<file path="config.mk">
export PLATFORM = asap7
export DESIGN_NAME = ws2812_enc
export DESIGN_NICKNAME = d
export VERILOG_FILES = /design/src/rtl/ws2812_enc.sv
export SDC_FILE = /design/constraint.sdc
export NUM_CORES = 1
export LEC_CHECK = 0
export BUFFER_PORTS_ARGS = -buffer_cell BUFx2_ASAP7_75t_R
export CAP_MARGIN = 20
export CELL_PAD_IN_SITES_DETAIL_PLACEMENT = 1
export CELL_PAD_IN_SITES_GLOBAL_PLACEMENT = 1
export CORE_ASPECT_RATIO = 0.75
export CORE_MARGIN = 1
export CORE_UTILIZATION = 30
export CORNER = TC
export CTS_BUF_LIST = BUFx8_ASAP7_75t_R
export CTS_CLUSTER_SIZE = 14
export DETAILED_ROUTE_END_ITERATION = 6
export PLACE_DENSITY = 0.62
export SYNTH_ARGS = -nofsm -noshare
export SYNTH_HDL_FRONTEND = slang
export SYNTH_SLANG_ARGS = --single-unit
</file>
<file path="constraint.sdc">
# times in ps, capacitances in fF
create_clock -name clk_in -period 420 [get_ports clk_in]
set_input_delay 21 -clock clk_in [delete_from_list [all_inputs] [get_ports clk_in]]
set_output_delay 21 -clock clk_in [all_outputs]
set_load 2 [all_outputs]
</file>
<file path="src/rtl/ws2812_enc.sv">
// WS2812 single-wire NRZ bit encoder with a one-bit hold register.
// Define WS2812_OUT_INV_EN to drive the line inverted (idle high).
module ws2812_enc #(
  parameter logic [15:0] T0H_CNT   = 16'd70,
  parameter logic [15:0] T1H_CNT   = 16'd140,
  parameter logic [15:0] BIT_CNT   = 16'd250,
  parameter logic [15:0] DONE_LEAD = 16'd8
) (
  input  logic clk_in,
  input  logic rst_in,
  input  logic bit_rdy_in,
  input  logic bit_data_in,
  output logic bit_done_out,
  output logic ws2812_data_out,
  output logic busy_out,
  output logic ovf_out
);

  typedef enum logic [1:0] {
    IDLE,
    HIGH,
    LOW
  } state_t;

  localparam logic [15:0] LAST    = BIT_CNT - 16'd1;
  localparam logic [15:0] DONE_AT = BIT_CNT - 16'd1 - DONE_LEAD;

`ifdef WS2812_OUT_INV_EN
  localparam logic LINE_IDLE = 1'b1;
`else
  localparam logic LINE_IDLE = 1'b0;
`endif

  state_t      state_q;
  state_t      state_d;
  logic [15:0] cnt_q;
  logic [15:0] cnt_d;
  logic [15:0] high_last;
  logic        cur_q;
  logic        cur_d;
  logic        hold_full_q;
  logic        hold_full_d;
  logic        hold_bit_q;
  logic        hold_bit_d;
  logic        ovf_d;
  logic        done_d;
  logic        busy_d;
  logic        line_d;
  logic        period_end;

  assign high_last  = (cur_q ? T1H_CNT : T0H_CNT) - 16'd1;
  assign period_end = (state_q == LOW) && (cnt_q == LAST);

  always_comb begin
    state_d     = state_q;
    cnt_d       = cnt_q;
    cur_d       = cur_q;
    hold_full_d = hold_full_q;
    hold_bit_d  = hold_bit_q;
    ovf_d       = ovf_out;
    done_d      = 1'b0;

    unique case (state_q)
      IDLE: begin
        if (bit_rdy_in) begin
          state_d = HIGH;
          cnt_d   = '0;
          cur_d   = bit_data_in;
        end
      end
      HIGH: begin
        cnt_d = cnt_q + 16'd1;
        if (cnt_q == high_last) state_d = LOW;
      end
      LOW: begin
        cnt_d  = cnt_q + 16'd1;
        done_d = (cnt_q == DONE_AT);
      end
      default: state_d = IDLE;
    endcase

    // Handover at period end takes priority over the hold/overflow path
    if (period_end) begin
      cnt_d = '0;
      if (hold_full_q) begin
        state_d     = HIGH;
        cur_d       = hold_bit_q;
        hold_full_d = bit_rdy_in;
        if (bit_rdy_in) hold_bit_d = bit_data_in;
      end else if (bit_rdy_in) begin
        state_d = HIGH;
        cur_d   = bit_data_in;
      end else begin
        state_d = IDLE;
      end
    end else if (state_q != IDLE && bit_rdy_in) begin
      if (!hold_full_q) begin
        hold_full_d = 1'b1;
        hold_bit_d  = bit_data_in;
      end else begin
        ovf_d = 1'b1;
      end
    end

    line_d = (state_d == HIGH) ^ LINE_IDLE;
    busy_d = (state_d != IDLE) | hold_full_d;
  end

  always_ff @(posedge clk_in) begin
    if (rst_in) begin
      state_q         <= IDLE;
      cnt_q           <= '0;
      cur_q           <= 1'b0;
      hold_full_q     <= 1'b0;
      hold_bit_q      <= 1'b0;
      ovf_out         <= 1'b0;
      bit_done_out    <= 1'b0;
      busy_out        <= 1'b0;
      ws2812_data_out <= LINE_IDLE;
    end else begin
      state_q         <= state_d;
      cnt_q           <= cnt_d;
      cur_q           <= cur_d;
      hold_full_q     <= hold_full_d;
      hold_bit_q      <= hold_bit_d;
      ovf_out         <= ovf_d;
      bit_done_out    <= done_d;
      busy_out        <= busy_d;
      ws2812_data_out <= line_d;
    end
  end

endmodule

</file>
==> results.txt <==
Die area - 108 sq um
GRT Total Usage - 4.53%
Flops & latches, synth - 24
CTS Sinks - 24
Place WS - 99.5 ps
Top Ports - 8
DRC - 0
Inserted Diodes - 0
Synthesized Nets - 172
CTS tree - built
I/O Buffers - 7
Worst slew margin relative to its limit - 73.9%
F_max - 3130 MHz
Vias in the first global route - 1427
CP Launch Type - flip-flop
Post-synthesis sequential area ratio - 33.1%
Num rows - 26
Final setup viols - 0
Nets@finish - 175
First-pass GRT wire length - 647 microns
Max Cap Viol - 0
Gp weighted congestion - 0.552
Antenna viol nets, final - 0
Total gr overflow - 0
Cell family with most CP delay - simple AND/OR/NAND/NOR gates
Final hold vios - 0
Post-CTS setup buffer count - 0
H-tree depth - 1
Chip Width - 11.7 microns
Crit path max-delay cell type - DFFHQNx1
Leakage - 0.0200 uW
Critical Path RT - 455 ps
VDD IR-drop max - 2.34 mV
Yosys cell types - 33
Placed cells - 217
Insertion delay to the later sink of the worst-skew pair - 46 ps
Final WS setup - 100 ps
Pwr dens - 6150 nW/um^2
Mapped Avg Cell Area - 0.126 sq um
Share of layout cells above drive strength 1 - 31.8%
Crit path buf inv count - 0
Fin crit share - 76.1%
Largest area contributor in the netlist - DFFHQNx1
Initial core utilization - 31.3%
Worst hold path type - primary input to flip-flop
Fin Setup TNS - 0 ps
Synth top area share - 33.1%
Post-CTS resize count - 0
Core area - 67.5 sq um
Mapped Cells - 168
CP arrival - 354 ps
CP peak stage delay - 81 ps
Total CTS buffers - 3
Max Clock Skew - 2.39 ps
Drt initial violations - 27
CP max FO - 10
Critical Path Sink Type - flip-flop
Critical path, cell by cell - OR5x2 -> OR2x6 -> OR5x1 -> XOR2x2 -> AND2x2
Clock transition at path regs - 18 ps
Largest net degree at the start of global routing - 14
CTS root buf - BUFx8
Ranking of synthesized cells by area - DFFHQNx1 33%, AND2x2 5.0%, OA211x2 5.0%
Hpwl dp - 297 microns
Status - complete, no violations
Fin crit period - 320 ps
Synth Warn # - 1
Max Slew Vio Count - 0
Cell Area, Synth - 21.1 sq um
Die Ht - 9.27 microns
Finished Layout Cells - 222
Via density - 6.39
RSZ-0062 raised after global routing - false
Max Buffers Root-to-Sink - 2
WS Path Type - flip-flop to flip-flop
Drt first pass iters - 4
DR vias - 1419
Slew @ Worst Pin - 83.5 ps
Drt total wl - 385 microns
Wire per inst - 1.73 microns
Area grow syn2layout - 8.29%
## metal layers
metal / routed length (microns) / vias up / GRT usage (%) / part of all wire, %
M1: - / 596 / - / -
M3: 175 / 44 / 8.54 / 45
M5: 7 / 0 / 0.890 / 1.8
M2: 179 / 772 / 11.1 / 46
M6: 0 / 0 / 0 / 0
M4: 22 / 7 / 1.37 / 5.7
M7: 0 / - / 0 / 0
## sequential cells by signal, summed over array words and instances, names as in the netlist
signal	flops
bit_done_out	1
hold_full_q	1
busy_out	1
state_q	2
cnt_q	16
hold_bit_q	1
cur_q	1
ovf_out	1
## through the flow
step	util, %	power [uW]	hold slack (ps)	cell area (sq um)
floorplan	-	87.7	15.7	21.1
global placement	32.7	89.1	42.0	22.1
detailed placement	32.7	89.4	42.8	22.1
CTS	33.9	142	7.83	22.9
global route	33.9	144	8.06	22.9
finish	33.9	141	7.55	22.9
## cell families after synthesis
kind of cell	Yosys count	share of synthesized area (%)
AND/OR/NAND/NOR	71	32.9
AO/OA/AOI/OAI	38	21.5
buffers and inverters	31	9.32
flip-flops	24	33.1
XOR/XNOR	4	3.04
## Yosys cell counts
| library cell | number |
|---|---|
| OR2x2 | 4 |
| XOR2x2 | 3 |
| AND3x1 | 8 |
| AOI21x1 | 4 |
| OR2x6 | 1 |
| AO32x1 | 1 |
| BUFx12f | 1 |
| NAND2x1 | 10 |
| BUFx4f | 1 |
| OAI21x1 | 4 |
| OR4x2 | 1 |
| OA31x2 | 1 |
| AO31x2 | 1 |
| OR5x1 | 4 |
| BUFx3 | 1 |
| AND5x1 | 3 |
| XNOR2x2 | 1 |
| INVx1 | 21 |
| OR5x2 | 1 |
| AO21x1 | 8 |
| DFFHQNx1 | 24 |
| OA21x2 | 7 |
| AOI211x1 | 2 |
| AND2x2 | 12 |
| BUFx2 | 6 |
| BUFx6f | 1 |
| AO211x2 | 1 |
| AND4x1 | 6 |
| NOR2x1 | 6 |
| OR4x1 | 5 |
| OR3x1 | 7 |
| OA211x2 | 9 |
| NOR3x1 | 3 |
## worst register-to-register path, stage delays in order (launching register included)
cell	delay, ps
DFFHQNx1	81
OR5x2	76
OR2x6	34
OR5x1	59
XOR2x2	39
AND2x2	19
## placed cells by master, fill, tap and decap left out
master,count
OR4x1,5
INVx1,21
XOR2x2,3
AO211x2,1
AND4x1,6
OAI21x1,4
AO32x1,1
XNOR2x2,1
NOR2x1,6
OR5x2,1
OA21x2,7
BUFx2,8
DFFHQNx1,24
NAND2x1,10
AND2x2,12
AO21x1,8
OR5x1,4
OA211x2,9
AOI211x1,2
AND5x1,3
AOI21x1,4
AND3x1,8
AO31x2,1
OA31x2,1
BUFx8,4
OR3x1,7
OR2x2,4
OR2x6,1
OR4x2,1
NOR3x1,3
## power by group
part	internal (uW)	leakage [uW]	total [uW]	switching, uW
Clock	32.3	0.000955	53.3	21.0
Sequential	69.7	0.00529	72.3	2.60
Combinational	6.59	0.0137	14.9	8.28
## timing repair
action | in CTS | in global routing
hold buffers | 1 | 0
endpoints found under the hold margin | 2 | 0
setup endpoints to repair | 0 | 0
## cell type report
type	count	area [sq um]
timing repair buffer	8	0.583
inverter	21	0.919
sequential	24	7.00
tap	52	1.52
clock buffer	4	0.700
fill	381	44.6
multi-input combinational	113	12.1
## worst paths after layout
kind	startpoint	end	slack, ps	cells past startpoint
min reg2reg	ovf_out	ovf_out	54	1
min	rst_in	state_q[0]	8	3
max reg2reg	cnt_q[0]	cnt_q[12]	100	5
max	cnt_q[0]	cnt_q[12]	100	5
Power figures use the tool's default switching activity.
